## config.mk

```make
export PLATFORM = ihp-sg13g2
export DESIGN_NAME = sliced_alu_engine_flat
export DESIGN_NICKNAME = d
export VERILOG_FILES = /design/src/rtl/sliced_alu_if.sv /design/src/rtl/sliced_alu_engine.sv /design/src/flat_wrapper.sv
export SDC_FILE = /design/constraint.sdc
export NUM_CORES = 1
export LEC_CHECK = 0
export BUFFER_PORTS_ARGS = -buffer_cell sg13g2_buf_2
export CAP_MARGIN = 20
export CELL_PAD_IN_SITES_DETAIL_PLACEMENT = 0
export CELL_PAD_IN_SITES_GLOBAL_PLACEMENT = 1
export CORE_ASPECT_RATIO = 0.7
export CORE_MARGIN = 35
export CORE_UTILIZATION = 23
export DETAILED_ROUTE_END_ITERATION = 8
export GPL_ROUTABILITY_DRIVEN = 0
export MAX_ROUTING_LAYER = Metal4
export PLACE_DENSITY_LB_ADDON = 0.1
export REMOVE_ABC_BUFFERS = 1
export SKIP_CTS_REPAIR_TIMING = 1
export SYNTH_ARGS = -nofsm -noshare
export SYNTH_HDL_FRONTEND = slang
export SYNTH_SLANG_ARGS = --single-unit
```

## constraint.sdc

```tcl
create_clock -name CLK -period 2.2 [get_ports CLK]
set_input_delay 0.11 -clock CLK [delete_from_list [all_inputs] [get_ports CLK]]
set_output_delay 0.11 -clock CLK [all_outputs]
set_load 0.02 [all_outputs]
```

## src/rtl/sliced_alu_if.sv

```systemverilog
// sliced_alu_if: control-side bus of the sliced ALU engine.
// master drives the operation request, the register load and the readout select.
// slave returns the readout data, busy/done status and the XNZVC flags.
interface sliced_alu_if #(
  parameter int DATA_W = 32,
  parameter int NREGS  = 8
);
  localparam int SW = $clog2(NREGS);
  logic              start;
  logic [2:0]        op;
  logic [1:0]        size;
  logic [SW-1:0]     src_sel;
  logic [SW-1:0]     dst_sel;
  logic              load_en;
  logic [SW-1:0]     load_sel;
  logic [DATA_W-1:0] load_data;
  logic [SW-1:0]     rd_sel;
  logic [DATA_W-1:0] rd_data;
  logic              busy;
  logic              done;
  logic [4:0]        flags;
  modport master (
    output start, op, size, src_sel, dst_sel, load_en, load_sel, load_data, rd_sel,
    input  rd_data, busy, done, flags
  );
  modport slave (
    input  start, op, size, src_sel, dst_sel, load_en, load_sel, load_data, rd_sel,
    output rd_data, busy, done, flags
  );
endinterface

```

## src/rtl/sliced_alu_engine.sv

```systemverilog
// sliced_alu_engine: 68000-style dyadic datapath (Dsrc op Ddst -> Ddst) over a narrow ALU slice.
// Ports: CLK, RESET (sync, active-high); bus (sliced_alu_if.slave):
//   start/op/size/src_sel/dst_sel request, load_en/load_sel/load_data register load,
//   rd_sel/rd_data registered readout, busy/done status, flags {X,N,Z,V,C}.
module sliced_alu_engine #(
  parameter int DATA_W  = 32,
  parameter int SLICE_W = 16,
  parameter int NREGS   = 8
) (
  input logic          CLK,
  input logic          RESET,
  sliced_alu_if.slave  bus
);
  localparam int SW = $clog2(NREGS);
  localparam int NS = DATA_W / SLICE_W;
  localparam int KW = NS > 1 ? $clog2(NS) : 1;
  typedef enum logic [1:0] {IDLE, FETCH, EXEC, WRITE} state_t;
  state_t            state_q, state_d;
  logic [2:0]        op_q, op_d;
  logic [1:0]        size_q, size_d;
  logic [SW-1:0]     src_sel_q, src_sel_d, dst_sel_q, dst_sel_d;
  logic [DATA_W-1:0] src_q, src_d, dst_q, dst_d, res_q, res_d;
  logic              cy_q, cy_d;
  logic [KW-1:0]     k_q, k_d;
  logic [DATA_W-1:0] regs_q [NREGS];
  logic [DATA_W-1:0] regs_d [NREGS];
  logic [4:0]        flags_q, flags_d;
  logic [DATA_W-1:0] rd_data_q, rd_data_d;
  logic              busy_q, busy_d, done_q, done_d;
  function automatic logic msb(input logic [DATA_W-1:0] x, input logic [1:0] sz);
    return sz == 2'b00 ? x[7] : sz == 2'b01 ? x[15] : x[DATA_W-1];
  endfunction
  logic [31:0]        s_w, off;
  logic [DATA_W-1:0]  mask, r;
  logic [SLICE_W-1:0] a_sl, b_sl;
  logic [SLICE_W:0]   cin_w, sum;
  logic               add_op, sub_op, x_op, logic_op, cin, cout, last, rn, ds, ss, v;
  assign s_w      = size_q == 2'b00 ? 32'd8 : size_q == 2'b01 ? 32'd16 : 32'd32;
  assign mask     = size_q == 2'b00 ? 32'h0000_00FF : size_q == 2'b01 ? 32'h0000_FFFF : 32'hFFFF_FFFF;
  assign off      = 32'(k_q) * SLICE_W;
  assign add_op   = op_q == 3'd0 || op_q == 3'd5;
  assign sub_op   = op_q == 3'd1 || op_q == 3'd6 || op_q == 3'd7;
  assign x_op     = op_q == 3'd5 || op_q == 3'd6;
  assign logic_op = !add_op && !sub_op;
  // Operands are masked to the operand size so that, for sizes narrower than
  // the slice, the carry/borrow out of bit S-1 shows up at bit S and above.
  assign a_sl     = dst_q[off +: SLICE_W] & mask[off +: SLICE_W];
  assign b_sl     = src_q[off +: SLICE_W] & mask[off +: SLICE_W];
  assign cin      = k_q == '0 ? (x_op & flags_q[4]) : cy_q;
  assign cin_w    = {{SLICE_W{1'b0}}, cin};
  assign sum      = add_op ? {1'b0, a_sl} + {1'b0, b_sl} + cin_w :
                    sub_op ? {1'b0, a_sl} - {1'b0, b_sl} - cin_w :
                    op_q == 3'd2 ? {1'b0, a_sl & b_sl} :
                    op_q == 3'd3 ? {1'b0, a_sl | b_sl} : {1'b0, a_sl ^ b_sl};
  assign cout     = s_w < SLICE_W ? |(sum >> s_w) : sum[SLICE_W];
  assign last     = s_w <= SLICE_W || 32'(k_q) == s_w / SLICE_W - 32'd1;
  assign r        = res_q & mask;
  assign rn       = msb(r, size_q);
  assign ds       = msb(dst_q, size_q);
  assign ss       = msb(src_q, size_q);
  assign v        = add_op ? (ds == ss) && (rn != ds) : sub_op ? (ds != ss) && (rn != ds) : 1'b0;
  always_comb begin
    state_d   = state_q;
    op_d      = op_q;
    size_d    = size_q;
    src_sel_d = src_sel_q;
    dst_sel_d = dst_sel_q;
    src_d     = src_q;
    dst_d     = dst_q;
    res_d     = res_q;
    cy_d      = cy_q;
    k_d       = k_q;
    regs_d    = regs_q;
    flags_d   = flags_q;
    case (state_q)
      IDLE: begin
        if (bus.load_en) regs_d[bus.load_sel] = bus.load_data;
        if (bus.start) begin
          op_d      = bus.op;
          size_d    = bus.size;
          src_sel_d = bus.src_sel;
          dst_sel_d = bus.dst_sel;
          state_d   = FETCH;
        end
      end
      FETCH: begin
        src_d   = regs_q[src_sel_q];
        dst_d   = regs_q[dst_sel_q];
        k_d     = '0;
        state_d = EXEC;
      end
      EXEC: begin
        res_d[off +: SLICE_W] = sum[SLICE_W-1:0];
        cy_d    = cout;
        k_d     = k_q + KW'(1);
        state_d = last ? WRITE : EXEC;
      end
      default: begin
        // ADDX/SUBX only ever clear Z, so multi-precision chains keep a valid Z.
        flags_d = {(add_op || sub_op) && op_q != 3'd7 ? cy_q : flags_q[4],
                   rn,
                   x_op ? (r == '0 ? flags_q[2] : 1'b0) : r == '0,
                   v,
                   logic_op ? 1'b0 : cy_q};
        if (op_q != 3'd7) regs_d[dst_sel_q] = (regs_q[dst_sel_q] & ~mask) | r;
        state_d = IDLE;
      end
    endcase
    // Reading the next-state file makes a writeback visible the cycle after done.
    rd_data_d = regs_d[bus.rd_sel];
    busy_d    = state_d != IDLE;
    done_d    = state_d == WRITE;
  end
  always_ff @(posedge CLK)
    if (RESET) begin
      state_q   <= IDLE;
      op_q      <= '0;
      size_q    <= '0;
      src_sel_q <= '0;
      dst_sel_q <= '0;
      src_q     <= '0;
      dst_q     <= '0;
      res_q     <= '0;
      cy_q      <= 1'b0;
      k_q       <= '0;
      regs_q    <= '{default: '0};
      flags_q   <= '0;
      rd_data_q <= '0;
      busy_q    <= 1'b0;
      done_q    <= 1'b0;
    end else begin
      state_q   <= state_d;
      op_q      <= op_d;
      size_q    <= size_d;
      src_sel_q <= src_sel_d;
      dst_sel_q <= dst_sel_d;
      src_q     <= src_d;
      dst_q     <= dst_d;
      res_q     <= res_d;
      cy_q      <= cy_d;
      k_q       <= k_d;
      regs_q    <= regs_d;
      flags_q   <= flags_d;
      rd_data_q <= rd_data_d;
      busy_q    <= busy_d;
      done_q    <= done_d;
    end
  assign bus.rd_data = rd_data_q;
  assign bus.busy    = busy_q;
  assign bus.done    = done_q;
  assign bus.flags   = flags_q;
endmodule

```

## src/flat_wrapper.sv

```systemverilog
// flat-port wrapper written by rule: the top's interface ports become plain ports
module sliced_alu_engine_flat 
#(
  parameter int DATA_W  = 32,
  parameter int SLICE_W = 16,
  parameter int NREGS   = 8
)
  (CLK, RESET, bus_start, bus_op, bus_size, bus_src_sel, bus_dst_sel, bus_load_en, bus_load_sel, bus_load_data, bus_rd_sel, bus_rd_data, bus_busy, bus_done, bus_flags);
  sliced_alu_if #(.DATA_W(DATA_W), .NREGS(NREGS)) bus_i ();
  input logic CLK;
  input logic RESET;
  input wire logic [$bits(bus_i.start)-1:0] bus_start;
  input wire logic [$bits(bus_i.op)-1:0] bus_op;
  input wire logic [$bits(bus_i.size)-1:0] bus_size;
  input wire logic [$bits(bus_i.src_sel)-1:0] bus_src_sel;
  input wire logic [$bits(bus_i.dst_sel)-1:0] bus_dst_sel;
  input wire logic [$bits(bus_i.load_en)-1:0] bus_load_en;
  input wire logic [$bits(bus_i.load_sel)-1:0] bus_load_sel;
  input wire logic [$bits(bus_i.load_data)-1:0] bus_load_data;
  input wire logic [$bits(bus_i.rd_sel)-1:0] bus_rd_sel;
  output wire logic [$bits(bus_i.rd_data)-1:0] bus_rd_data;
  output wire logic [$bits(bus_i.busy)-1:0] bus_busy;
  output wire logic [$bits(bus_i.done)-1:0] bus_done;
  output wire logic [$bits(bus_i.flags)-1:0] bus_flags;
  assign bus_i.start = bus_start;
  assign bus_i.op = bus_op;
  assign bus_i.size = bus_size;
  assign bus_i.src_sel = bus_src_sel;
  assign bus_i.dst_sel = bus_dst_sel;
  assign bus_i.load_en = bus_load_en;
  assign bus_i.load_sel = bus_load_sel;
  assign bus_i.load_data = bus_load_data;
  assign bus_i.rd_sel = bus_rd_sel;
  assign bus_rd_data = bus_i.rd_data;
  assign bus_busy = bus_i.busy;
  assign bus_done = bus_i.done;
  assign bus_flags = bus_i.flags;
  sliced_alu_engine #(.DATA_W(DATA_W), .SLICE_W(SLICE_W), .NREGS(NREGS)) u_core (.CLK(CLK), .RESET(RESET), .bus(bus_i));
endmodule
```

### Word level (Yosys, flattened, before mapping)

Index checks and enable logic that the tools add are counted.

| storage, ports and cells | value |
|---|---|
| flip-flop bits (word level) | 406 |
| input port bits | 53 |
| output and inout port bits | 39 |
| logic and storage cells | 146 |

| cells by class | value |
|---|---|
| $add $sub $neg | 7 |
| order comparisons | 8 |
| equal/unequal tests | 16 |
| shift operators | 6 |
| multiplexer cells | 44 |
| bitwise operators | 15 |
| reductions and logical operators | 26 |

Operator list:

| cell | count |
|---|---|
| 256-bit bitwise mux | 2 |
| 256-bit two-way mux | 2 |
| 256-bit case mux with 2 select lines | 1 |
| 32-bit two-way mux | 11 |
| 32-bit binary-select mux with 3-bit select | 3 |
| 32-bit demux with 3-bit select | 2 |
| 32-bit by 6-bit indexed part select with 16-bit output | 3 |
| 32-bit AND | 2 |
| 17-bit two-way mux | 3 |
| 16-bit AND | 3 |
| 5-bit negator with 34-bit output | 1 |
| 16-bit by 34-bit variable shift with 32-bit output, first input constant | 1 |
| 16-bit by 34-bit indexed part select with 32-bit output | 1 |
| 32-bit bitwise mux | 1 |
| 1-bit by 32-bit == test with 1-bit output | 1 |
| 32-bit by 5-bit <= comparator with 1-bit output, second input constant | 1 |
| 32-bit zero test | 1 |
| 32-bit by 5-bit < comparator with 1-bit output, second input constant | 1 |
| 32-bit inverter | 1 |
| 32-bit OR | 1 |
| 17-bit by 32-bit right shift with 17-bit output | 1 |
| 28-bit by 1-bit subtractor with 29-bit output, second input constant | 1 |
| 16-bit by 16-bit adder with 17-bit output | 1 |
| 17-bit by 1-bit adder with 17-bit output | 1 |
| 35 further kinds | 76 |

### Depth between registers and ports, before layout

Gate-level depths: netlist (run 1).

| depth | value |
|---|---|
| depth in word-level cells | 13 |
| mapped depth | 18 |
| gate-level depth less buffers | 11 |

### Worst setup path before layout (run 1)

No wires, ideal clock.

| timing path | value |
|---|---|
| path type | register to register |
| start point | register u_core.k_q |
| end point | register u_core.res_q[25] |
| arrival time | 1.841 ns |
| data required time | 2.073 ns |
| slack | 0.233 ns |
| cell stages (with the launch flop) | 17 |
| path buffers | 5 |
| cell sequence | dfrbpq_1 -> buf_16 -> and2_2 -> buf_8 -> buf_16 -> a22oi_1 -> buf_8 -> nand2b_2 -> a21o_1 -> a221oi_1 -> o21ai_1 -> buf_4 -> or4_1 -> and4_1 -> a21o_1 -> a221oi_1 -> o21ai_1 |

| on the way | value |
|---|---|
| word-level cells in the longest chain between the ends | 9 |

RTL lines:

| what | line | RTL |
|---|---|---|
| start, declared | sliced_alu_engine.sv:24 | `logic [KW-1:0] k_q, k_d;` |
| start signal, assigned | sliced_alu_engine.sv:141 | `k_q <= k_d;` |
| parallel branches: the longest is 8 deep, another holds 16-bit by 16-bit subtractor with 17-bit output | - |  |
| 32-bit bitwise mux (*) | sliced_alu_engine.sv:93 | `res_d[off +: SLICE_W] = sum[SLICE_W-1:0];` |
| end signal, assigned | sliced_alu_engine.sv:139 | `res_q <= res_d;` |
| end, declared | sliced_alu_engine.sv:22 | `logic [DATA_W-1:0] src_q, src_d, dst_q, dst_d, res_q, res_d;` |

Every way passes the cells marked *.
A chain may end at the register's enable or synchronous reset.

### Worst setup path after layout (run 1)

| timing path | value |
|---|---|
| start point | register u_core.k_q |
| end point | register u_core.res_q[15] |

The elaborated chain is that of the path after synthesis.

==> results of run 1 <==
[cells by family (layout without fill, tap and decap cells)]
kind of cell           Yosys count  in the layout  share of synthesized area [%]
AND/OR/NAND/NOR               1273           1273                           20.2
AO/OA/AOI/OAI                  686            686                           15.4
buffers and inverters          463           1241                           7.53
flip-flops                     406            406                           39.4
multiplexers                   276            276                           16.0
XOR/XNOR                        50             50                           1.44
other                            1            407                         0.0144
[how the worst max path moves through the flow]
stage,from,end
3_5_place_dp,u_core.k_q,u_core.res_q[22]
2_1_floorplan,u_core.dst_sel_q[0],u_core.bus.rd_data[10]
6_report,u_core.k_q,u_core.res_q[15]
5_1_grt,u_core.k_q,u_core.res_q[31]
4_1_cts,u_core.k_q,u_core.res_q[22]
3_3_place_gp,u_core.k_q,u_core.res_q[6]
[worst register-to-register path, stage delays in order, from the launching register on]
cell and delay [ns]:
dfrbpq_2 0.23, buf_8 0.11, buf_16 0.07, nor2b_2 0.09, a22oi_1 0.14, nand2b_2 0.15, a21o_1 0.12, a221oi_1 0.18
buf_2 0.14, o21ai_1 0.15, nor4_2 0.19, o21ai_1 0.19, mux2_1 0.16, a22oi_1 0.11, a21oi_1 0.09
[final cells by class]
cell class                 instances  area (µm²)
antenna                            1        5.44
clock buffer                      65        2950
clock inverter                     1        7.26
fill                           14548      151000
inverter                          29         176
multi-input combinational       2285       27000
sequential                       406       19900
tie                              406        2950
timing repair buffer            1146       11600
[synth_stat cells (all sizes together)]
cell type and number:
or2 21, inv 29, and3 8, nand2b 55
nand3 54, o21ai 109, nor2 593, dfrbpq 406
and4 3, and2 83, xor2 27, mux2 122
or3 5, a21o 20, nand2 277, tiehi 1
a221oi 223, nand3b 13, nor3 89, or4 3
xnor2 23, nor2b 39, nor4 13, a22oi 138
mux4 154, nand4 17, buf 434, a21oi 196
[per-layer routing]
layer   part of all wire (%)  up-vias  routed length (µm)
Metal1                     -    13725                   -
Metal5                     0        -                   0
Metal3                    50      752               99400
Metal2                    47    13512               93300
Metal4                   2.8        0                5550
[metrics by stage]
step / worst slack, ns / util, %
after CTS: -0.253 / 29.2
after global placement: -0.311 / 27.8
after detailed placement: -0.222 / 27.8
final: -0.0786 / 29.9
after global routing: -0.263 / 29.9
after floorplan: -1.11 / -
[cells in the final DEF (no fill, tap or decap), types with 12 or more instances in the layout]
| cell | n |
|---|---|
| buf_1 | 739 |
| nor2_1 | 576 |
| tiehi | 406 |
| dfrbpq_1 | 404 |
| nand2_1 | 273 |
| a221oi_1 | 223 |
| buf_2 | 214 |
| a21oi_1 | 177 |
| mux4_1 | 154 |
| a22oi_1 | 138 |
| mux2_1 | 113 |
| o21ai_1 | 109 |
| buf_8 | 98 |
| nor3_1 | 84 |
| buf_16 | 83 |
| and2_1 | 76 |
| buf_4 | 66 |
| nand3_1 | 54 |
| nand2b_1 | 52 |
| xor2_1 | 27 |
| nor2b_1 | 27 |
| xnor2_1 | 23 |
| inv_1 | 23 |
| or2_1 | 20 |
| a21o_1 | 19 |
| a21oi_2 | 19 |
| nor2_2 | 17 |
| nand4_1 | 17 |
| nand3b_1 | 13 |
| nor2b_2 | 12 |
[power groups by stage]
stage | Combinational [mW] | Clock [mW] | Sequential, mW
6_report | 4.19 | 6.90 | 10.6
3_3_place_gp | 3.97 | 0 | 10.7
3_5_place_dp | 3.95 | 0 | 10.7
5_1_grt | 4.52 | 7.27 | 10.6
4_1_cts | 3.97 | 6.98 | 10.6
2_1_floorplan | 1.97 | 0 | 10.7
[state kept, by name, indices dropped and copies added (netlist names)]
signal	flops
u_core.state_q	2
u_core.bus.rd_data	32
u_core.k_q	1
u_core.regs_q	256
u_core.src_sel_q	3
u_core.dst_q	32
u_core.dst_sel_q	3
u_core.bus.done	1
u_core.bus.busy	1
u_core.cy_q	1
u_core.res_q	32
u_core.src_q	32
u_core.op_q	3
u_core.bus.flags	5
u_core.size_q	2
==> impl_metrics.env, run 1 <==
export IMPL_status="complete, but fails checks"
export IMPL_violations="setup timing"
export IMPL_insertion_delay_ns=0.33
export IMPL_min_to="u_core.regs_q[66]"
export IMPL_cp_num_buf_inv=3
export IMPL_finalSetupViolCount=15
export IMPL_powerDensity_nw_per_um2=336
export IMPL_seq_power_share_pct=48.9
export IMPL_dr_first_iter_drc_count=1895
export IMPL_core_um2=216000
export IMPL_metal4_usage_pct=0.175
export IMPL_critPathKind="reg -> reg"
export IMPL_dieHeight_um=462
export IMPL_cp_arrival_ns=2.46
export IMPL_hold_slack_ns=0.115
export IMPL_yosys_warnings=1
export IMPL_grt_setup_unrepaired="true"
export IMPL_net_switching_power_mw=5.14
export IMPL_ys_seq_area_share_pct=39.4
export IMPL_antenna_found_initial=2
export IMPL_numClockSinks=406
export IMPL_syn_area_per_cell_um2=16.0
export IMPL_top_usage_layer="Metal2"
export IMPL_finalClockSkew_ns=0.0161
export IMPL_startpoint_type="register"
export IMPL_timing_rr_end="u_core.res_q[15]"
export IMPL_die_w_um=630
export IMPL_synth_cell_types=40
export IMPL_synth_top_area_cell="dfrbpq_1"
export IMPL_mappedNetlistArea_um2=50500
export IMPL_io_pins=92
export IMPL_max_clock_freq_mhz=439
export IMPL_grtUsageTotal_pct=11.7
export IMPL_placed_cells=4184
export IMPL_finalCritPeriodShare_pct=104
export IMPL_first_global_vias=28954
export IMPL_nets=4387
export IMPL_cts_tree="done"
export IMPL_timing_rr_start="u_core.k_q"
export IMPL_cp_required_ns=2.38
export IMPL_synthCells=3155
export IMPL_antenna_left=0
export IMPL_hpwl_um=159000
export IMPL_syn_to_final_growth_pct=28.0
export IMPL_cp_cell_sequence="buf_8, buf_16, nor2b_2, a22oi_1, nand2b_2, a21o_1, a221oi_1, buf_2, o21ai_1, nor4_2, o21ai_1, mux2_1, a22oi_1, a21oi_1"
export IMPL_vdd_drop_max_uv=5260
export IMPL_fin_crit_ns=2.28
export IMPL_drt_wl_total_um=198000
export IMPL_drv_slew=0
export IMPL_cts_max_level=3
export IMPL_hold_viol_final=0
export IMPL_drcViolationCount=0
export IMPL_grt_max_degree=9
export IMPL_worst_path_stages=14
export IMPL_port_buffers=91
export IMPL_fin_ws_ns=-0.0786
export IMPL_crit_family="compound AO/OA/AOI/OAI gates"
export IMPL_rows=102
export IMPL_swShare_pct=23.7
export IMPL_vias_per_cell=6.45
export IMPL_leakagePower_nw=9760
export IMPL_crit_path_end_kind="register"
export IMPL_crit_slowest_cell="dfrbpq_2"
export IMPL_first_pass_iters=5
export IMPL_relSlewSlack_pct=74.2
export IMPL_globalRouteOverflowTotal=0
export IMPL_nWellTaps=0
export IMPL_intPower_mw=16.5
export IMPL_p_comb_share_pct=19.3
export IMPL_worstHoldStart="bus_load_data[2]"
export IMPL_grt_metal2_usage_pct=18.2
export IMPL_cts_root_buf="buf_16"
export IMPL_ys_ff_latch=406
export IMPL_path_max_fanout=7
export IMPL_clock_path_buffers=3
export IMPL_fp_dieArea_um2=291000
export IMPL_drive_gt1_share_pct=12.7
export IMPL_cap_violations=0
export IMPL_synth_area_leaders="dfrbpq_1 39%, mux4_1 12%, nor2_1 8.5%, a221oi_1 6.4%, buf_1 4.7%"
export IMPL_min_path_type="in -> reg"
export IMPL_reg2reg_depth=14
export IMPL_drv_fanout=0
export IMPL_clkTransAtPathRegs_ns=0.03
export IMPL_use_metal3_pct=15.7
export IMPL_fin_setup_tns_ns=-0.555
export IMPL_max_stage_delay_ns=0.23
export IMPL_place_area_um2=60000
export IMPL_start_util_pct=23.4
export IMPL_cts_buffers=60
export IMPL_finalPower_mw=21.7
export IMPL_worstMarginPinSlew_ns=0.648
export IMPL_clkPwrFrac_pct=31.8
export IMPL_finalNonFillerCells=4339
export IMPL_reg2reg_slack_ns=-0.08
export IMPL_synth_top_area_share_pct=39.4
export IMPL_wl_per_cell_um=45.7
export IMPL_fin_area_um2=64600
export IMPL_hold_depth=3
export IMPL_num_vias=27989
export IMPL_grt_pass1_wl_um=270000
(Power assumes the default switching activity.)
==> run 2, diff against run 1 <==
Settings changed: ABC_AREA set to 1, SKIP_CTS_REPAIR_TIMING 1 to unset.
==> run 2 against run 1 <==
- design area decreased by 4.4%
- critical path type unchanged
- area after synthesis is 5.6% lower
- clock-buffer cell count did not move
- flip-flop and latch count did not move
- clock skew increased by 0.00054 ns
- largest power group unchanged
- largest cell class unchanged
- the run still ends with setup timing unresolved
==> impl_metrics.env, run 2 <==
export IMPL_diodes=0
export IMPL_status="complete, but fails checks"
export IMPL_relSlewSlack_pct=82.5
export IMPL_multiInputGateArea_um2=23500
export IMPL_fin_crit_ns=2.45
export IMPL_min_path_type="in -> reg"
export IMPL_port_buffers=91
export IMPL_finalCritPeriodShare_pct=111
export IMPL_insertion_delay_ns=0.33
export IMPL_ys_seq_area_share_pct=41.8
export IMPL_drcViolationCount=0
export IMPL_core_um2=204000
export IMPL_die_w_um=614
export IMPL_numClockSinks=406
export IMPL_cts_tree="done"
export IMPL_crit_slowest_cell="dfrbpq_2"
export IMPL_drt_wl_total_um=203000
export IMPL_synth_most_common_cell="nor2_1"
export IMPL_grt_pass1_wl_um=277000
export IMPL_synth_cell_types=35
export IMPL_start_util_pct=23.4
export IMPL_fin_ws_ns=-0.251
export IMPL_synthFlopType="dfrbpq_1"
export IMPL_fillCellCount=14175
export IMPL_nets=4854
export IMPL_finalCoreUtilization_pct=30.3
export IMPL_cp_arrival_ns=2.64
export IMPL_first_pass_iters=5
export IMPL_violations="setup timing"
export IMPL_clkTransAtPathRegs_ns=0.03
export IMPL_synth_top_area_cell="dfrbpq_1"
export IMPL_hpwl_um=163000
export IMPL_cts_max_level=3
export IMPL_final_cell_mix="790 x buf_1, 623 x nor2_1, 406 x tiehi, 403 x dfrbpq_1, 355 x o21ai_1"
export IMPL_synth_area_leaders="dfrbpq_1 42%, nor2_1 9.6%, a221oi_1 8.2%, a21oi_1 7.2%, o21ai_1 6.8%"
export IMPL_synthTopCellsByCount="633 x nor2_1, 406 x dfrbpq_1, 377 x a21oi_1"
export IMPL_grt_metal2_usage_pct=18.7
export IMPL_globalRouteOverflowTotal=0
export IMPL_io_pins=92
export IMPL_startpoint_type="register"
export IMPL_leakagePower_nw=9060
export IMPL_drv_slew=0
export IMPL_powerDensity_nw_per_um2=344
export IMPL_wl_per_cell_um=42.3
export IMPL_vdd_drop_max_uv=8700
export IMPL_metal3_length_um=107000
export IMPL_use_metal3_pct=17.9
export IMPL_synthCells=3519
export IMPL_max_clock_freq_mhz=408
export IMPL_max_stage_delay_ns=0.21
export IMPL_largest_reg_flops=256
export IMPL_nWellTaps=0
export IMPL_cts_root_buf="buf_16"
export IMPL_clock_path_buffers=3
export IMPL_dp_slack_ns=-0.446
export IMPL_vias_per_cell=6.10
export IMPL_syn_area_per_cell_um2=13.5
export IMPL_cap_violations=0
export IMPL_cp_required_ns=2.39
export IMPL_drv_fanout=0
export IMPL_top_usage_layer="Metal2"
export IMPL_hold_viol_final=0
export IMPL_grt_max_degree=9
export IMPL_seqCellArea_um2=19900
export IMPL_finalClockSkew_ns=0.0167
export IMPL_finalSetupViolCount=16
export IMPL_num_vias=29317
export IMPL_first_global_vias=30711
export IMPL_fin_setup_tns_ns=-2.97
export IMPL_crit_path_end_kind="register"
export IMPL_worstMarginPinSlew_ns=0.438
export IMPL_syn_to_final_growth_pct=29.6
export IMPL_synth_top_area_share_pct=41.8
export IMPL_critPathKind="reg -> reg"
export IMPL_dr_first_iter_drc_count=1776
export IMPL_antenna_left=0
export IMPL_rows=99
export IMPL_cts_buffers=60
export IMPL_antenna_found_initial=1
export IMPL_dieHeight_um=451
export IMPL_grt_setup_unrepaired="true"
export IMPL_metal4_usage_pct=0.210
export IMPL_yosys_warnings=1
export IMPL_layout_commonest_cell="buf_1"
export IMPL_drive_gt1_share_pct=12.0
export IMPL_ys_ff_latch=406
export IMPL_top_register="u_core.regs_q"
export IMPL_grtUsageTotal_pct=12.7
export IMPL_metal2Wirelength_um=90800
export IMPL_wl_metal4_um=5590
export IMPL_mappedNetlistArea_um2=47600
export IMPL_path_max_fanout=7
export IMPL_fp_dieArea_um2=277000
export IMPL_hold_slack_ns=0.0876
==> run 2: changes by cell type in the layout (fill, tap and decap cells not counted), sizes merged, moves of 28 or more <==
cell and change:
and2 -74, buf +33, nand3 +82, a22oi +28, nor2 +45, a21oi +187
mux2 -86, a221oi +45, mux4 -154, nand2 +54, nor3 -74, o21ai +246
inv +244
==> run 2: cell type report <==
type,instances,share of cell area (%)
Clock buffer,65,4.77
Timing Repair Buffer,1172,17.7
Sequential cell,406,32.2
Clock inverter,1,0.0118
Multi-Input combinational cell,2482,38.0
Inverter,273,2.51
Tie cell,406,4.77
==> run 2: worst paths after layout <==
kind	cells past startpoint	slack [ns]	startpoint	to
worst max-delay path	28	-0.25	u_core.k_q	u_core.res_q[9]
worst min-delay path	2	0.09	RESET	u_core.regs_q[101]
worst max register to register	28	-0.25	u_core.k_q	u_core.res_q[9]
worst min register to register	2	0.30	u_core.bus.flags[2]	u_core.bus.flags[2]
==> run 2: repair_timing <==
| item | in CTS | in global routing |
|---|---|---|
| hold buffers | 4 | 0 |
| setup endpoints to repair | 51 | 53 |
| pin swaps | 19 | 35 |
| gates resized for setup | 36 | 72 |
| setup buffers | 55 | 43 |
| endpoints found under the hold margin | 4 | 0 |
==> run 2: worst max-delay path, delay by kind of cell, from the launching register on <==
family | cells | cell delay (ns)
buffers and inverters | 9 | 0.73
AO/OA/AOI/OAI | 5 | 0.44
AND/OR/NAND/NOR | 14 | 0.95
flip-flops | 1 | 0.21
==> run 2: kinds of logic (layout without fill, tap and decap cells) <==
kind of cell	after synthesis	in the layout	share of synthesized area (%)
compound gates	1178	1178	26.2
mux	36	36	1.37
simple gates	1255	1255	20.7
xor+xnor	13	13	0.396
buf+inv	630	1511	9.50
flops	406	406	41.8
other cells	1	406	0.0152
==> run 2: through the flow <==
| stage | power, mW | instance area [µm²] | std cells |
|---|---|---|---|
| 2_1_floorplan | 12.3 | 47600 | 3567 |
| 3_3_place_gp | 14.3 | 57800 | 4664 |
| 3_5_place_dp | 14.3 | 57800 | 4664 |
| 4_1_cts | 21.2 | 61300 | 4787 |
| 5_1_grt | 22.0 | 61800 | 4805 |
| 6_report | 21.3 | 61800 | 4805 |
==> run 2: metal layers <==
metal | share of wire, % | vias up
Metal3 | 53 | 697
Metal1 | - | 14738
Metal5 | 0 | -
Metal4 | 2.8 | 0
Metal2 | 45 | 13882
==> run 2: report_power, final <==
part / switching, mW / internal, mW
clock network: 2.63 / 4.30
registers: 0.196 / 10.4
logic: 2.45 / 1.27
